The PDK used here is ASAP7 with modified .lib files: the timing, capacitance and power values were changed, while the .lef, .gds and wire RC files are unchanged. All results below are for the modified .lib, and differ from what the original PDK gives.

===== src/rtl/demux_2b_sync.sv =====
// ============================================================================
// Module  : demux_2b_sync
// Brief   : Clocked 1-to-2 four-phase handshake demultiplexer with input
//           resynchronisers, per-channel transaction counters and error flag.
// Rev     : 1.0  initial release
// ============================================================================
`default_nettype none

module demux_2b_sync #(
    parameter int SYNC_STAGES = 2,
    parameter int CNT_W       = 8
) (
    input  logic             clk,
    input  logic             rst,
    input  logic             req_in,
    input  logic             sel_in,
    output logic             ack_in,
    output logic [1:0]       req_out,
    input  logic [1:0]       ack_out,
    output logic [CNT_W-1:0] cnt0,
    output logic [CNT_W-1:0] cnt1,
    output logic             busy,
    output logic             err
);

    localparam logic [1:0] c_IDLE = 2'd0;
    localparam logic [1:0] c_REQ  = 2'd1;
    localparam logic [1:0] c_ACK  = 2'd2;
    localparam logic [1:0] c_RTZ  = 2'd3;

    logic [SYNC_STAGES-1:0]      r_req_sync;
    logic [1:0][SYNC_STAGES-1:0] r_ack_sync;
    logic [1:0]                  r_state;
    logic                        r_sel_q;
    logic                        r_ack_in;
    logic [1:0]                  r_req_out;
    logic [CNT_W-1:0]            r_cnt0;
    logic [CNT_W-1:0]            r_cnt1;
    logic                        r_err;

    logic       w_req_s;
    logic [1:0] w_ack_s;
    logic       w_ack_sel;
    logic       w_ack_oth;

    // Plain flop chains; the MSB of each chain is the clk-domain view.
    always_ff @(posedge clk or posedge rst) begin
        if (rst) begin
            r_req_sync <= '0;
            r_ack_sync <= '0;
        end else begin
            r_req_sync    <= {r_req_sync[SYNC_STAGES-2:0], req_in};
            r_ack_sync[0] <= {r_ack_sync[0][SYNC_STAGES-2:0], ack_out[0]};
            r_ack_sync[1] <= {r_ack_sync[1][SYNC_STAGES-2:0], ack_out[1]};
        end
    end

    assign w_req_s   = r_req_sync[SYNC_STAGES-1];
    assign w_ack_s   = {r_ack_sync[1][SYNC_STAGES-1], r_ack_sync[0][SYNC_STAGES-1]};
    assign w_ack_sel = r_sel_q ? w_ack_s[1] : w_ack_s[0];
    assign w_ack_oth = r_sel_q ? w_ack_s[0] : w_ack_s[1];

    always_ff @(posedge clk or posedge rst) begin
        if (rst) begin
            r_state   <= c_IDLE;
            r_sel_q   <= 1'b0;
            r_ack_in  <= 1'b0;
            r_req_out <= 2'b00;
            r_cnt0    <= '0;
            r_cnt1    <= '0;
        end else begin
            case (r_state)
                c_IDLE: begin
                    // sel_in is only trusted here, where req_s=1 implies it is stable.
                    if (w_req_s) begin
                        r_sel_q            <= sel_in;
                        r_req_out          <= 2'b00;
                        r_req_out[sel_in]  <= 1'b1;
                        r_state            <= c_REQ;
                    end
                end
                c_REQ: begin
                    if (w_ack_sel) begin
                        r_ack_in <= 1'b1;
                        r_state  <= c_ACK;
                    end
                end
                c_ACK: begin
                    if (!w_req_s) begin
                        r_req_out <= 2'b00;
                        r_state   <= c_RTZ;
                    end
                end
                c_RTZ: begin
                    if (!w_ack_sel) begin
                        r_ack_in <= 1'b0;
                        if (r_sel_q) r_cnt1 <= r_cnt1 + CNT_W'(1);
                        else         r_cnt0 <= r_cnt0 + CNT_W'(1);
                        r_state  <= c_IDLE;
                    end
                end
                default: r_state <= c_IDLE;
            endcase
        end
    end

    always_ff @(posedge clk or posedge rst) begin
        if (rst) begin
            r_err <= 1'b0;
        end else if (r_state == c_IDLE) begin
            if (w_ack_s != 2'b00) r_err <= 1'b1;
        end else if (w_ack_oth) begin
            r_err <= 1'b1;
        end
    end

    assign ack_in  = r_ack_in;
    assign req_out = r_req_out;
    assign cnt0    = r_cnt0;
    assign cnt1    = r_cnt1;
    assign busy    = (r_state != c_IDLE);
    assign err     = r_err;

endmodule

`default_nettype wire


===== config.mk =====
export PLATFORM = asap7
export DESIGN_NAME = demux_2b_sync
export DESIGN_NICKNAME = d
export VERILOG_FILES = /design/src/rtl/demux_2b_sync.sv
export SDC_FILE = /design/constraint.sdc
export NUM_CORES = 1
export LEC_CHECK = 0
export BC_NLDM_LIB_FILES = /design/modified/asap7sc7p5t_AO_RVT_FF_nldm_211120.lib /design/modified/asap7sc7p5t_INVBUF_RVT_FF_nldm_220122.lib /design/modified/asap7sc7p5t_OA_RVT_FF_nldm_211120.lib /design/modified/asap7sc7p5t_SIMPLE_RVT_FF_nldm_211120.lib /design/modified/asap7sc7p5t_SEQ_RVT_FF_nldm_220123.lib
export BUFFER_PORTS_ARGS = -buffer_cell BUFx3_ASAP7_75t_R
export CORE_MARGIN = 1
export CORE_UTILIZATION = 35
export CORNER = BC
export CTS_CLUSTER_SIZE = 24
export DETAILED_ROUTE_END_ITERATION = 7
export PLACE_DENSITY = 0.55
export REMOVE_ABC_BUFFERS = 1
export SLEW_MARGIN = 20
export SYNTH_ARGS = -nofsm -noshare
export SYNTH_HDL_FRONTEND = slang
export SYNTH_SLANG_ARGS = --single-unit

===== constraint.sdc =====
# times in ps, capacitances in fF
create_clock -name clk -period 430 [get_ports clk]
set_input_delay 21.5 -clock clk [delete_from_list [all_inputs] [get_ports clk]]
set_output_delay 21.5 -clock clk [all_outputs]
set_load 10 [all_outputs]

===== asap7_excerpts/config.mk =====
# From asap7/config.mk (excerpt)
# A value set with ?= is a default, which the design's own settings replace.
export DONT_USE_CELLS          = *x1p*_ASAP7* *xp*_ASAP7*
export DONT_USE_CELLS          += SDF* ICG*
export IO_PLACER_H             ?= M4
export IO_PLACER_V             ?= M5
export PLACE_DENSITY ?= 0.60
export MIN_ROUTING_LAYER       ?= M2
export MIN_CLK_ROUTING_LAYER   ?= M4
export MAX_ROUTING_LAYER       ?= M7

===== asap7_excerpts/tech.lef =====
# From asap7/lef/asap7_tech_1x_201209.lef (excerpt)
LAYER M2
  TYPE ROUTING ;
  DIRECTION HORIZONTAL ;
  WIDTH 0.018 ;
  PITCH 0.045 0.036 ;
END M2
LAYER M3
  TYPE ROUTING ;
  DIRECTION VERTICAL ;
  PITCH 0.036 ;
  WIDTH 0.018 ;
END M3
LAYER M4
  TYPE ROUTING ;
  DIRECTION HORIZONTAL ;
  PITCH 0.048 ;
  WIDTH 0.024 ;
END M4
LAYER M5
  TYPE ROUTING ;
  DIRECTION VERTICAL ;
  PITCH 0.048 ;
  WIDTH 0.024 ;
END M5
LAYER M6
  TYPE ROUTING ;
  DIRECTION HORIZONTAL ;
  PITCH 0.064 ;
  WIDTH 0.032 ;
END M6
LAYER M7
  TYPE ROUTING ;
  DIRECTION VERTICAL ;
  PITCH 0.064 ;
  WIDTH 0.032 ;
  TYPE ROUTING ;
  DIRECTION VERTICAL ;
END M7
# From asap7/lef/asap7sc7p5t_28_R_1x_220121a.lef (excerpt)
SITE asap7sc7p5t
  CLASS CORE ;
  SIZE 0.054 BY 0.270 ;
END asap7sc7p5t

===== asap7_excerpts/setRC.tcl =====
# From asap7/setRC.tcl (excerpt)
# Resistance in kohm and capacitance in fF, per um of wire. Final timing uses extracted values instead.
set_layer_rc -layer M2 -resistance 4.62311E-02 -capacitance 1.84542E-01
set_layer_rc -layer M3 -resistance 3.63251E-02 -capacitance 1.53955E-01
set_layer_rc -layer M4 -resistance 2.03083E-02 -capacitance 1.89434E-01
set_layer_rc -layer M5 -resistance 1.93005E-02 -capacitance 1.71593E-01
set_layer_rc -layer M6 -resistance 1.18619E-02 -capacitance 1.76146E-01
set_layer_rc -layer M7 -resistance 1.25311E-02 -capacitance 1.47030E-01
set_wire_rc -signal -resistance 3.23151E-02 -capacitance 1.73323E-01
set_wire_rc -clock -resistance 5.13971E-02 -capacitance 1.44549E-01

===== asap7_excerpts/modified/cells.lib =====
/* Modified .lib (not the original ASAP7 values) */
/* An excerpt, not the whole library; the values are the modified ones that the flow read. It holds,
   for a selection of cell families, the type with the most instances after synthesis (run 1). Some
   cells of the worst setup path after layout (run 1) are included. Some of that path's arcs have
   their delay table, with only the index points near the path's slews and loads. Further tables are
   examples, with their first few index points only. All files have the units and conditions of the
   first. Everything else is left out. */
/* /design/modified/asap7sc7p5t_AO_RVT_FF_nldm_211120.lib (modified) */
library (asap7sc7p5t_AO_RVT_FF_nldm_211120) {
  delay_model : table_lookup;
  capacitive_load_unit (1,ff);
  leakage_power_unit : "1pW";
  time_unit : "1ps";
  voltage_unit : "1V";
  nom_voltage : 0.77;
  lu_table_template (delay_template_7x7_x1) {
    variable_1 : input_net_transition;
    variable_2 : total_output_net_capacitance;
  }
  cell (AO21x1_ASAP7_75t_R) {
    area : 0.08748;
    leakage_power () {
      value : 27.065;
    }
    pin (Y) {
      direction : output;
      function : "(A1 * A2) + (B)";
      timing () {
        related_pin : "A1";
        timing_sense : positive_unate;
        timing_type : combinational;
        cell_rise (delay_template_7x7_x1) {
          index_1 ("5, 10");
          index_2 ("0.72, 1.44");
          values ( \
            "15.8741, 18.8025", \
            "17.0044, 19.9376" \
          );
        }
      }
    }
    pin (A1) {
      direction : input;
      capacitance : 0.539407;
      rise_capacitance : 0.539407;
      fall_capacitance : 0.532089;
    }
    pin (A2) {
      direction : input;
      capacitance : 0.551731;
      rise_capacitance : 0.551731;
      fall_capacitance : 0.551581;
    }
    pin (B) {
      direction : input;
      capacitance : 0.551983;
      rise_capacitance : 0.545332;
      fall_capacitance : 0.551983;
    }
  }
}
/* /design/modified/asap7sc7p5t_INVBUF_RVT_FF_nldm_220122.lib (modified) */
library (asap7sc7p5t_INVBUF_RVT_FF_nldm_211120) {
  lu_table_template (delay_template_7x7_x1) {
    variable_1 : input_net_transition;
    variable_2 : total_output_net_capacitance;
  }
  power_lut_template (power_template_7x7_x1) {
    variable_1 : input_transition_time;
    variable_2 : total_output_net_capacitance;
  }
  cell (BUFx6f_ASAP7_75t_R) {
    area : 0.1458;
    leakage_power () {
      value : 106.981;
    }
    pin (Y) {
      direction : output;
      function : "A";
      timing () {
        related_pin : "A";
        timing_sense : positive_unate;
        timing_type : combinational;
        cell_rise (delay_template_7x7_x1) {
          index_1 ("5, 10, 20");
          index_2 ("2.88, 5.76, 11.52");
          values ( \
            "11.8504, 13.651, 16.7647", \
            "13.5205, 15.312, 18.3987", \
            "16.2078, 18.0201, 21.1202" \
          );
        }
      }
    }
    pin (A) {
      direction : input;
      capacitance : 1.21318;
      rise_capacitance : 1.21318;
      fall_capacitance : 1.20995;
    }
  }
  cell (INVx1_ASAP7_75t_R) {
    area : 0.04374;
    leakage_power () {
      value : 18.9174;
    }
    pin (Y) {
      direction : output;
      function : "!A";
      timing () {
        related_pin : "A";
        timing_sense : negative_unate;
        timing_type : combinational;
        cell_rise (delay_template_7x7_x1) {
          index_1 ("5, 10");
          index_2 ("0.72, 1.44, 2.88");
          values ( \
            "5.97175, 8.24243, 12.6888", \
            "7.67116, 10.176, 14.6023" \
          );
        }
      }
      internal_power () {
        related_pin : "A";
        rise_power (power_template_7x7_x1) {
          index_1 ("5, 10, 20");
          index_2 ("0.72, 1.44");
          values ( \
            "0.207632, 0.213841", \
            "0.199914, 0.203651", \
            "0.20261, 0.20407" \
          );
        }
      }
    }
    pin (A) {
      direction : input;
      capacitance : 0.683716;
      rise_capacitance : 0.683678;
      fall_capacitance : 0.683716;
    }
  }
}
/* /design/modified/asap7sc7p5t_OA_RVT_FF_nldm_211120.lib (modified) */
library (asap7sc7p5t_OA_RVT_FF_nldm_211120) {
  lu_table_template (delay_template_7x7_x1) {
    variable_1 : input_net_transition;
    variable_2 : total_output_net_capacitance;
  }
  cell (OAI21x1_ASAP7_75t_R) {
    area : 0.11664;
    leakage_power () {
      value : 65.9337;
    }
    pin (Y) {
      direction : output;
      function : "(!A1 * !A2) + (!B)";
      timing () {
        related_pin : "A1";
        timing_sense : negative_unate;
        timing_type : combinational;
        cell_rise (delay_template_7x7_x1) {
          index_1 ("5, 10, 20");
          index_2 ("0.72, 1.44");
          values ( \
            "8.61523, 10.7802", \
            "10.3164, 12.4474", \
            "13.1553, 15.7912" \
          );
        }
      }
    }
    pin (A1) {
      direction : input;
      capacitance : 1.05333;
      rise_capacitance : 1.05333;
      fall_capacitance : 1.04118;
    }
    pin (A2) {
      direction : input;
      capacitance : 0.917082;
      rise_capacitance : 0.915968;
      fall_capacitance : 0.917082;
    }
    pin (B) {
      direction : input;
      capacitance : 1.17206;
      rise_capacitance : 1.17153;
      fall_capacitance : 1.17206;
    }
  }
}
/* /design/modified/asap7sc7p5t_SIMPLE_RVT_FF_nldm_211120.lib (modified) */
library (asap7sc7p5t_SIMPLE_RVT_FF_nldm_250407) {
  lu_table_template (delay_template_7x7) {
    variable_1 : input_net_transition;
    variable_2 : total_output_net_capacitance;
  }
  power_lut_template (power_template_7x7) {
    variable_1 : input_transition_time;
    variable_2 : total_output_net_capacitance;
  }
  cell (AND2x2_ASAP7_75t_R) {
    area : 0.08748;
    cell_leakage_power : 45.6947;
    leakage_power () {
      value : 45.6947;
    }
    pin (Y) {
      direction : output;
      function : "(A * B)";
      timing () {
        related_pin : "A";
        timing_sense : positive_unate;
        timing_type : combinational;
        cell_rise (delay_template_7x7) {
          index_1 ("5, 10, 20");
          index_2 ("1.44, 2.88");
          values ( \
            "25.5081, 29.8758", \
            "27.2106, 31.5742", \
            "30.2492, 34.6359" \
          );
        }
      }
    }
    pin (A) {
      direction : input;
      capacitance : 0.531595;
      rise_capacitance : 0.531595;
      fall_capacitance : 0.520982;
    }
    pin (B) {
      direction : input;
      capacitance : 0.54239;
      rise_capacitance : 0.541571;
      fall_capacitance : 0.54239;
    }
  }
  cell (NAND2x1_ASAP7_75t_R) {
    area : 0.08748;
    cell_leakage_power : 34.3207;
    leakage_power () {
      value : 34.3207;
    }
    pin (Y) {
      direction : output;
      function : "(!A) + (!B)";
      timing () {
        related_pin : "A";
        timing_sense : negative_unate;
        timing_type : combinational;
        cell_rise (delay_template_7x7) {
          index_1 ("5, 10");
          index_2 ("0.72, 1.44, 2.88");
          values ( \
            "12.4855, 15.7091, 21.9754", \
            "15.1243, 18.3672, 24.6761" \
          );
        }
      }
    }
    pin (A) {
      direction : input;
      capacitance : 0.917133;
      rise_capacitance : 0.917133;
      fall_capacitance : 0.888513;
    }
    pin (B) {
      direction : input;
      capacitance : 0.918467;
      rise_capacitance : 0.917099;
      fall_capacitance : 0.918467;
    }
  }
  cell (NOR2x1_ASAP7_75t_R) {
    area : 0.08748;
    cell_leakage_power : 20.1841;
    leakage_power () {
      value : 20.1841;
    }
    pin (Y) {
      direction : output;
      function : "(!A * !B)";
      timing () {
        related_pin : "A";
        timing_sense : negative_unate;
        timing_type : combinational;
        cell_rise (delay_template_7x7) {
          index_1 ("5, 10, 20");
          index_2 ("0.72, 1.44, 2.88");
          values ( \
            "9.26698, 11.8471, 16.8934", \
            "10.9315, 13.594, 18.6655", \
            "13.076, 16.2504, 21.8857" \
          );
        }
      }
    }
    pin (A) {
      direction : input;
      capacitance : 1.00228;
      rise_capacitance : 0.96853;
      fall_capacitance : 1.00228;
    }
    pin (B) {
      direction : input;
      capacitance : 1.01585;
      rise_capacitance : 1.01585;
      fall_capacitance : 1.01405;
    }
  }
  cell (OR2x6_ASAP7_75t_R) {
    area : 0.17496;
    pin (Y) {
      direction : output;
      function : "(A) + (B)";
      timing () {
        related_pin : "B";
        timing_sense : positive_unate;
        timing_type : combinational;
        cell_fall (delay_template_7x7) {
          index_1 ("20, 40, 80, 160");
          index_2 ("2.88, 5.76, 11.52");
          values ( \
            "31.1105, 33.9698, 38.623", \
            "36.5509, 39.4925, 44.2317", \
            "44.5015, 47.5819, 52.5238", \
            "55.9378, 59.2183, 64.4801" \
          );
        }
      }
    }
    pin (A) {
      direction : input;
      capacitance : 0.82359;
      rise_capacitance : 0.82359;
      fall_capacitance : 0.822917;
    }
    pin (B) {
      direction : input;
      capacitance : 0.820075;
      rise_capacitance : 0.801694;
      fall_capacitance : 0.820075;
    }
  }
  cell (OR3x1_ASAP7_75t_R) {
    area : 0.08748;
    cell_leakage_power : 25.4823;
    leakage_power () {
      value : 25.4823;
    }
    pin (Y) {
      direction : output;
      function : "(A) + (B) + (C)";
    }
    pin (A) {
      direction : input;
      capacitance : 0.483734;
      rise_capacitance : 0.483734;
      fall_capacitance : 0.482826;
    }
    pin (B) {
      direction : input;
      capacitance : 0.453758;
      rise_capacitance : 0.44508;
      fall_capacitance : 0.453758;
    }
    pin (C) {
      direction : input;
      capacitance : 0.478238;
      rise_capacitance : 0.468541;
      fall_capacitance : 0.478238;
    }
  }
  cell (OR5x1_ASAP7_75t_R) {
    area : 0.11664;
    pin (Y) {
      direction : output;
      function : "(A) + (B) + (C) + (D) + (E)";
      timing () {
        related_pin : "E";
        timing_sense : positive_unate;
        timing_type : combinational;
        cell_fall (delay_template_7x7) {
          index_1 ("10, 20, 40, 80");
          index_2 ("0.72, 1.44, 2.88, 5.76");
          values ( \
            "45.9283, 50.4258, 57.7565, 69.8187", \
            "47.9936, 52.4946, 59.8151, 71.8592", \
            "51.3699, 55.8919, 63.22, 75.309", \
            "55.6445, 60.3077, 67.8557, 80.1168" \
          );
        }
      }
    }
    pin (A) {
      direction : input;
      capacitance : 0.419832;
      rise_capacitance : 0.419832;
      fall_capacitance : 0.418423;
    }
    pin (B) {
      direction : input;
      capacitance : 0.386634;
      rise_capacitance : 0.378202;
      fall_capacitance : 0.386634;
    }
    pin (C) {
      direction : input;
      capacitance : 0.385151;
      rise_capacitance : 0.37631;
      fall_capacitance : 0.385151;
    }
    pin (D) {
      direction : input;
      capacitance : 0.385451;
      rise_capacitance : 0.375924;
      fall_capacitance : 0.385451;
    }
    pin (E) {
      direction : input;
      capacitance : 0.41562;
      rise_capacitance : 0.405486;
      fall_capacitance : 0.41562;
    }
  }
  cell (TIEHIx1_ASAP7_75t_R) {
    area : 0.04374;
    cell_leakage_power : 0.354587;
    leakage_power () {
      value : 0.354587;
    }
    pin (H) {
      direction : output;
      function : "1";
    }
  }
  cell (XNOR2x1_ASAP7_75t_R) {
    area : 0.17496;
    pin (Y) {
      direction : output;
      function : "(A * B) + (!A * !B)";
      timing () {
        related_pin : "B";
        timing_sense : non_unate;
        timing_type : combinational;
        cell_rise (delay_template_7x7) {
          index_1 ("20, 40");
          index_2 ("0.72, 1.44");
          values ( \
            "11.6358, 14.1346", \
            "14.5933, 17.5865" \
          );
        }
      }
    }
    pin (A) {
      direction : input;
      capacitance : 1.22729;
      rise_capacitance : 1.1947;
      fall_capacitance : 1.22729;
    }
    pin (B) {
      direction : input;
      capacitance : 1.24045;
      rise_capacitance : 1.23001;
      fall_capacitance : 1.24045;
    }
  }
  cell (XNOR2x2_ASAP7_75t_R) {
    area : 0.16038;
    cell_leakage_power : 54.0277;
    leakage_power () {
      value : 54.0277;
    }
    pin (Y) {
      direction : output;
      function : "(A * B) + (!A * !B)";
      internal_power () {
        related_pin : "B";
        rise_power (power_template_7x7) {
          index_1 ("5, 10");
          index_2 ("1.44, 2.88, 5.76");
          values ( \
            "1.75533, 1.78303, 1.80654", \
            "1.73856, 1.7646, 1.78955" \
          );
        }
      }
    }
    pin (A) {
      direction : input;
      capacitance : 0.790035;
      rise_capacitance : 0.785356;
      fall_capacitance : 0.790035;
    }
    pin (B) {
      direction : input;
      capacitance : 0.740468;
      rise_capacitance : 0.740468;
      fall_capacitance : 0.670298;
    }
  }
}
/* /design/modified/asap7sc7p5t_SEQ_RVT_FF_nldm_220123.lib (modified) */
library (asap7sc7p5t_SEQ_RVT_FF_nldm_220123) {
  lu_table_template (delay_template_7x7) {
    variable_1 : input_net_transition;
    variable_2 : total_output_net_capacitance;
  }
  power_lut_template (passive_power_template_7x1) {
    variable_1 : input_transition_time;
  }
  cell (DFFASRHQNx1_ASAP7_75t_R) {
    area : 0.37908;
    leakage_power () {
      value : 133.47;
    }
    pin (QN) {
      direction : output;
      function : "IQN";
      timing () {
        related_pin : "CLK";
        timing_sense : non_unate;
        timing_type : rising_edge;
        cell_fall (delay_template_7x7) {
          index_1 ("20, 40");
          index_2 ("5.76, 11.52, 23.04");
          values ( \
            "89.8804, 112.868, 153.87", \
            "96.0156, 119.018, 160.069" \
          );
        }
      }
    }
    pin (CLK) {
      direction : input;
      capacitance : 0.483026;
      rise_capacitance : 0.483026;
      fall_capacitance : 0.48284;
      internal_power () {
        when : "(!D * !RESETN * !SETN * !QN)";
        rise_power (passive_power_template_7x1) {
          index_1 ("5, 10");
          values ( \
            "0.41478, 0.408778" \
          );
        }
      }
    }
    pin (D) {
      direction : input;
      capacitance : 0.598492;
      rise_capacitance : 0.598492;
      fall_capacitance : 0.595691;
    }
    pin (RESETN) {
      direction : input;
      capacitance : 0.770793;
      rise_capacitance : 0.770793;
      fall_capacitance : 0.768291;
    }
    pin (SETN) {
      direction : input;
      capacitance : 1.11788;
      rise_capacitance : 1.11563;
      fall_capacitance : 1.11788;
    }
    ff (IQN,IQNN) {
      clear : "!SETN";
      clocked_on : "CLK";
      next_state : "!D";
      preset : "!RESETN";
    }
  }
}

The following results are with the modified .lib, not the original.
After elaboration in Yosys (flattened, before gate mapping). Cells that the tools add are included.

Bitwise operators: 2. Magnitude comparators: 2. Muxes and demuxes: 18. Shifts and indexed selects: 0. Div/mod/pow operators: 0. Multipliers: 0. Reductions and logical operators: 14. Eq/ne operators: 8. $add $sub $neg: 2.

Operator list (number): $add 8x1->8 const B (2); $mux 2 (6); $reduce_and 3->1 (4); $reduce_bool 2->1 (5); $mux 1 (8); $ne 2x2->1 const B (4); $pmux 2 s4 (1); $eq 2x2->1 const B (2); $pmux 2 s2 (1); $reduce_and 2->1 (2); $reduce_and 4->1 (1); $eq 2x1->1 const B (1); $logic_not 2->1 (1); $lt 1x2->1 const B (1); $ne 2x1->1 const B (1); $not 1->1 (2); $pmux 1 s2 (1); $demux 1 s1 (1); $ge 1x1->1 const B (1); $logic_and 1x1->1 (1).

Logic and storage cells: 56. ROM bits: 0. Bits of input ports: 6. Output and inout bits: 21. RAM bits: 0. Memories: 0. Register bits after elaboration: 29. Bits in latches: 0.

Logic depth before layout (Yosys ltp). Gate-level depths: netlist (run 1).

Depth in word-level cells: 6. Depth in mapped cells: 5. Gate-level depth less buffers: 4.

Worst setup path before layout (run 1). OpenSTA, ideal clock, no wires.

Kind: register to register. Start point: register r_state[1]. End point: register r_cnt0[7] (netlist: cnt0[7]). Library setup time: 24.6 ps. Stages on the path, launching flop included: 5. Path slack: 167.3 ps. Period minus slack after synthesis: 262.7 ps. Arrival: 238.0 ps. Buffers on the path: 0. Cells stage by stage: DFFASRHQNx1 -> OR2x6 -> OR5x1 -> OR5x1 -> XNOR2x1.

Cells in the longest elaborated chain, start to end: 2.

RTL lines: start: declaration (RTL line 33) `logic [1:0] r_state;`; start signal: assignment (RTL line 65) `r_state <= c_IDLE;`; start signal: assignment (RTL line 79) `r_state <= c_REQ;`; start signal: assignment (RTL line 85) `r_state <= c_ACK;`; $eq 2x2->1 (RTL line 72) `case (r_state)`; $reduce_and 3->1 (no source line); end signal: assignment (RTL line 98) `else r_cnt0 <= r_cnt0 + CNT_W'(1);`; end: declaration (RTL line 37) `logic [CNT_W-1:0] r_cnt0;`.

Every way passes these cells. A chain may end at the register's enable or synchronous reset.

Worst setup path after layout (run 1).
Start point: register r_state[0]. End point: register r_cnt0[7] (netlist: cnt0[7]).

The elaborated chain is that of the path after synthesis.

Cells and area after synthesis (run 1), for the excerpt's cell types.
Cells by type: DFFASRHQNx1 (number 29, area of all instances 10.993 um2); INVx1 (number 29, area of all instances 1.268 um2); XNOR2x2 (number 11, area of all instances 1.764 um2); AO21x1 (number 7, area of all instances 0.612 um2); AND2x2 (number 5, area of all instances 0.437 um2); OR3x1 (number 5, area of all instances 0.437 um2); OAI21x1 (number 4, area of all instances 0.467 um2); NAND2x1 (number 4, area of all instances 0.350 um2); OR5x1 (number 3, area of all instances 0.350 um2); XNOR2x1 (number 2, area of all instances 0.350 um2); NOR2x1 (number 2, area of all instances 0.175 um2); OR2x6 (number 1, area of all instances 0.175 um2); BUFx6f (number 1, area of all instances 0.146 um2); TIEHIx1 (number 1, area of all instances 0.044 um2); other types (9) (number 15, area of all instances 1.691 um2); total (number 119, area of all instances 19.260 um2).

Worst setup path after layout (run 1), arc by arc. Loads are pin plus wire capacitance. Wire resistance can move a delay away from a plain table lookup.

Kind: register to register. Clock arrival at the launching flip-flop: 36.6 ps.

Arcs: DFFASRHQNx1 (pins CLK->QN, transitions rise->fall, input wire delay 0.0 ps, input slew 20.5 ps, fanout 8, load capacitance 5.95 fF, arc delay 90.6 ps); OR2x6 (pins B->Y, transitions fall->fall, input wire delay 0.3 ps, input slew 62.9 ps, fanout 6, load capacitance 3.91 fF, arc delay 42.1 ps); OR5x1 (pins E->Y, transitions fall->fall, input wire delay 0.3 ps, input slew 14.9 ps, fanout 5, load capacitance 3.52 fF, arc delay 61.2 ps); OR5x1 (pins E->Y, transitions fall->fall, input wire delay 0.4 ps, input slew 38.3 ps, fanout 1, load capacitance 1.27 fF, arc delay 54.5 ps); XNOR2x1 (pins B->Y, transitions fall->rise, input wire delay 0.1 ps, input slew 21.1 ps, fanout 1, load capacitance 0.64 fF, arc delay 11.5 ps).

Arrival: 297.7 ps. Required time: 450.0 ps. Path slack: 152.3 ps.

The following results are with the modified .lib, not the original.
==> reports/qor.yml, run 1 <==
routing:
  drt-initial-drc-count: 24
  vias: 1222
  drtPass1Iterations: 2
  drt.antenna.violating_nets: 0
  wl_um: 304
  drt-vias-per-instance: 5.03
  drc: 0
  wl_per_cell_um: 1.25
global_routing:
  grt_pass1_wl_um: 508
  grt_use_m3: 0.0892
  grt_max_degree: 30
  grt_pass1_vias: 1195
  top_usage_layer: "M3"
  m4_usage: 0.0279
  grt_overflow: 0
  use_m2: 0.0887
  grt_usage: 0.0460
yosys:
  syn_area_um2: 19.3
  async_flop_share: 1.00
  synthTopCellsByArea: "DFFASRHQNx1 (57%), XNOR2x2 (9.2%), INVx1 (6.6%)"
  synth_top_cell_area_share: 0.571
  syn_avg_cell_area_um2: 0.162
  synth_common_cells: "DFFASRHQNx1 (29), INVx1 (29), XNOR2x2 (11)"
  synth_area_leader_cell: "DFFASRHQNx1"
  synth-seq-area-share: 0.571
  synthFlopType: "DFFASRHQNx1"
  yosys_warnings: 1
  syn_inst: 119
  ys_types: 23
  yosys_register_bits: 29
finish:
  final_nets: 194
  multi_input_area_um2: 6.81
  regArea_um2: 11.0
  final_cells: 243
  area_growth_pct: 31.9
  n_antenna_cell: 0
  drive_gt1_frac: 0.376
  design_area_um2: 25.4
  fill_cells: 294
critical_path:
  crit_type: "register to register"
  startpoint: "r_state[0]"
  start_kind: "register"
  crit_fanout: 8
  timing.rr.start: "r_state[0]"
  cp.arrival_ps: 298
  required_ps: 450
  endpoint_kind: "register"
clock_tree:
  cts-hold-fix-buffers: 9
  numCtsBuffers: 5
  clock_latency_ps: 37
  clock_sinks: 29
  h-tree-depth: 2
  cts_max_path_buffers: 2
  cts_tree: "built"
  clockRootBuffer: "BUFx2"
  postCtsSetupBuffers: 0
  cts_resized: 0
  path_clk_slew_ps: 21
placed_design:
  gp_congestion: 0.505
  dp_hpwl_um: 228
  place_area_um2: 24.2
  portBuffers: 26
  placedCellCount: 226
floorplanning:
  die_w_um: 9.42
  start_util: 0.360
  rows: 27
  dieArea_um2: 88.7
  die_h_um: 9.42
  coreArea_um2: 53.5
  ios: 27
pwr:
  sw_frac_of_total: 0.379
  p_int_mw: 0.290
  irDropWorstVdd_mv: 2.93
  power_density_nw_per_um2: 18400
  p_seq_frac: 0.368
  power.share.clock: 0.126
  switchingPower_mw: 0.177
  power_leakage_nw: 6.03
  pwr-share-comb: 0.507
sta:
  hold_violations: 0
  slew_headroom: 0.384
  fmax_mhz: 3600
  worst_slew_pin_slew_ps: 197
  fin_crit_ps: 278
  slew_violations: 0
  finalSetupViolations: 0
  fin_crit_sh: 0.646
  rsz0062_at_grt: "no"
  skew_ps: 2.77
  fin_setup_tns_ps: 0
outcome:
  status: "finished clean"
min_path:
  min_from: "sel_in"
  worstHoldPathType: "primary input to register"
run:
  maxCapViolCount: 0
-- placed cells by master (no fill, tap or decap), drive strengths merged --
cell type   n
OA211       1
DFFASRHQN  29
AO22        1
NOR2        2
AND3        1
OR3         7
OR5         3
TIEHI      29
INV        31
AO21        7
NAND2       4
OAI22       1
OR2         2
AND2        5
BUF        41
XNOR2      13
OA21        4
OAI21       4
OR4         4
-- cell families after synthesis --
logic type | Yosys count | synth area share
buf+inv | 30 | 0.0734
flops | 29 | 0.571
simple gates | 28 | 0.146
compound gates | 18 | 0.0977
xor+xnor | 13 | 0.110
other cells | 1 | 0.00227
-- worst paths after layout --
kind | end | slack (ps) | cells after the start
setup / recovery | cnt0[7] | 152 | 4
hold / removal | req_out[0] | 9 | 4
setup reg to reg | cnt0[7] | 152 | 4
hold reg to reg | r_ack_sync[1] | 45 | 1
max in group asynchronous | r_req_sync[1] | 381 | 2
min in group asynchronous | cnt0[4] | 15 | 2
-- per-layer routing --
metal	vias to the layer above	routed length, um	share of wire
M1	479	-	-
M6	0	0	0
M3	51	148	0.49
M4	19	24	0.079
M7	-	0	0
M2	673	118	0.39
M5	0	13	0.043
-- per-stage QoR --
stage	worst slack (ps)	total power, mW	utilization	hold WS (ps)
after detailed placement	155	0.411	0.452	17.8
after CTS	152	0.471	0.474	8.03
final	152	0.467	0.474	9.23
after global routing	146	0.482	0.474	7.13
after global placement	158	0.410	0.452	17.7
after floorplan	163	0.363	-	6.74
-- critical path, stage by stage (launching register included) --
cell         delay, ps
DFFASRHQNx1         91
OR2x6               42
OR5x1               61
OR5x1               55
XNOR2x1             12
-- power by group through the flow --
| stage | logic (mW) | registers [mW] | clock network [mW] |
|---|---|---|---|
| after floorplan | 0.192 | 0.171 | 0 |
| after global placement | 0.235 | 0.175 | 0 |
| after detailed placement | 0.236 | 0.175 | 0 |
| after CTS | 0.238 | 0.172 | 0.0604 |
| after global routing | 0.244 | 0.174 | 0.0634 |
| final | 0.237 | 0.172 | 0.0587 |
-- flip-flops by register name (all words and copies together) (netlist names) --
signal / flops
cnt0: 8
cnt1: 8
r_ack_sync: 4
r_req_sync: 2
r_state: 2
req_out: 2
ack_in: 1
err: 1
r_sel_q: 1
-- cell type report --
class                           instances  share of cell area
Inverter                               29              0.0499
Tap cell                               54              0.0620
Tie cell                               29              0.0499
Timing Repair Buffer                   35               0.115
Sequential cell                        29               0.433
Clock inverter                          2             0.00459
Clock buffer                            6              0.0172
Multi-Input combinational cell         59               0.268
(Power assumes the default switching activity.)
==> inputs of run 2 (changes only) <==
- clock period: 430 -> 260 ps (I/O delays scaled with it)
The following results are with the modified .lib, not the original.
==> reports/qor.yml, run 2 (synthesized netlist as in run 1, its figures left out) <==
routing:
  drt-vias-per-instance: 5.03
  drtPass1Iterations: 2
  drc: 0
  drt.antenna.violating_nets: 0
  vias: 1278
  wl_per_cell_um: 1.25
  wl_um: 318
  drt-initial-drc-count: 22
finish:
  design_area_um2: 26.7
  area_growth_pct: 38.7
  mostFrequentLayoutCell: "BUFx3"
  multi_input_area_um2: 6.81
  layout_common_cells: "BUFx3 (33), INVx1 (29), DFFASRHQNx1 (29), TIEHIx1 (29), BUFx2 (18)"
  drive_gt1_frac: 0.410
  n_antenna_cell: 0
  final_nets: 205
  fin_util: 0.499
  regArea_um2: 11.0
  fill_cells: 279
sta:
  skew_ps: 4.23
  rsz0062_at_grt: "no"
  fin_crit_sh: 0.973
  fin_crit_ps: 253
  slew_violations: 0
  finalSetupViolations: 0
  worst_slew_pin_slew_ps: 196
  fmax_mhz: 3950
  slew_headroom: 0.386
  hold_violations: 0
  fin_ws_ps: 7.00
  fin_setup_tns_ps: 0
global_routing:
  grt_usage: 0.0492
  grt_max_degree: 30
  grt_overflow: 0
  grt_pass1_vias: 1290
  grt_pass1_wl_um: 554
placed_design:
  pre_cts_slack_ps: 13.4
  dp_hpwl_um: 237
  place_area_um2: 24.8
  gp_congestion: 0.488
  portBuffers: 26
pwr:
  irDropWorstVdd_mv: 4.58
  power_leakage_nw: 6.52
  power_density_nw_per_um2: 32700
clock_tree:
  numCtsBuffers: 5
  postCtsSetupBuffers: 0
  path_clk_slew_ps: 25
  cts_max_path_buffers: 2
  clockRootBuffer: "BUFx2"
  cts_resized: 0
  cts_tree: "built"
  clock_sinks: 29
  clock_latency_ps: 40
  h-tree-depth: 2
floorplanning:
  dieArea_um2: 88.7
  start_util: 0.360
  ios: 27
  die_w_um: 9.42
  coreArea_um2: 53.5
  rows: 27
  die_h_um: 9.42
min_path:
  worstHoldPathType: "primary input to async pin"
critical_path:
  cp.arrival_ps: 274
  start_kind: "register"
  crit_type: "register to register"
  crit_fanout: 6
  endpoint_kind: "register"
  required_ps: 281
run:
  maxCapViolCount: 0
outcome:
  status: "finished clean"
[run 2: cell types whose count changed in the layout (fill, tap and decap cells not counted)]
cell | before | now
BUFx24 | 0 | 1
INVx3 | 0 | 1
BUFx2 | 15 | 18
BUFx3 | 26 | 33
INVx2 | 2 | 0
INVx4 | 0 | 1
[run 2: routing by layer]
layer,routed length [um],track usage,part of all wire,up-vias
M7,0,0,0,-
M6,0,0,0,0
M5,14,0.0253,0.044,0
M4,23,0.0256,0.072,19
M3,156,0.0934,0.49,48
M2,123,0.0977,0.39,712
M1,-,-,-,499
[run 2: worst max-delay path: stages, from the launching register on]
cell	delay [ps]
DFFASRHQNx1	71
OR3x1	34
OR4x2	54
OR5x1	49
XNOR2x2	25
[run 2: what timing repair did]
item                                    4_1_cts  5_1_grt
endpoints found under the hold margin         4        0
endpoints found under the setup margin        0        0
hold buffers                                 13        0
[run 2: final timing paths]
path / from / to / slack, ps / depth (start not counted)
max: cnt1[0] / cnt1[7] / 7 / 4
min: rst / cnt1[6] / 4 / 2
max reg2reg: cnt1[0] / cnt1[7] / 7 / 4
min reg2reg: r_req_sync[0] / r_req_sync[1] / 46 / 1
max in group asynchronous: rst / req_out[0] / 221 / 2
min in group clk: sel_in / req_out[0] / 11 / 5
[run 2: through the flow]
stage | hold WS (ps) | power (mW) | instances
after floorplan | -1.76 | 0.600 | 146
after global placement | 9.25 | 0.709 | 233
after detailed placement | 9.27 | 0.711 | 233
after CTS | 6.14 | 0.878 | 254
after global routing | 7.93 | 0.896 | 254
final | 4.14 | 0.872 | 254
[run 2: final cells by class]
type                    count  share of cell area
repair buffers             46               0.144
clock buffers               6              0.0300
tie cells                  29              0.0475
inverters                  29              0.0475
well taps                  54              0.0590
flip-flops and latches     29               0.412
clock inverters             2             0.00600
multi-input cells          59               0.255
[run 2: report_power, final]
part | leakage, nW | internal (mW) | switching [mW]
registers | 2.27 | 0.240 | 0.0276
logic | 3.91 | 0.228 | 0.214
clock network | 0.343 | 0.0989 | 0.0647
total | 6.52 | 0.566 | 0.306
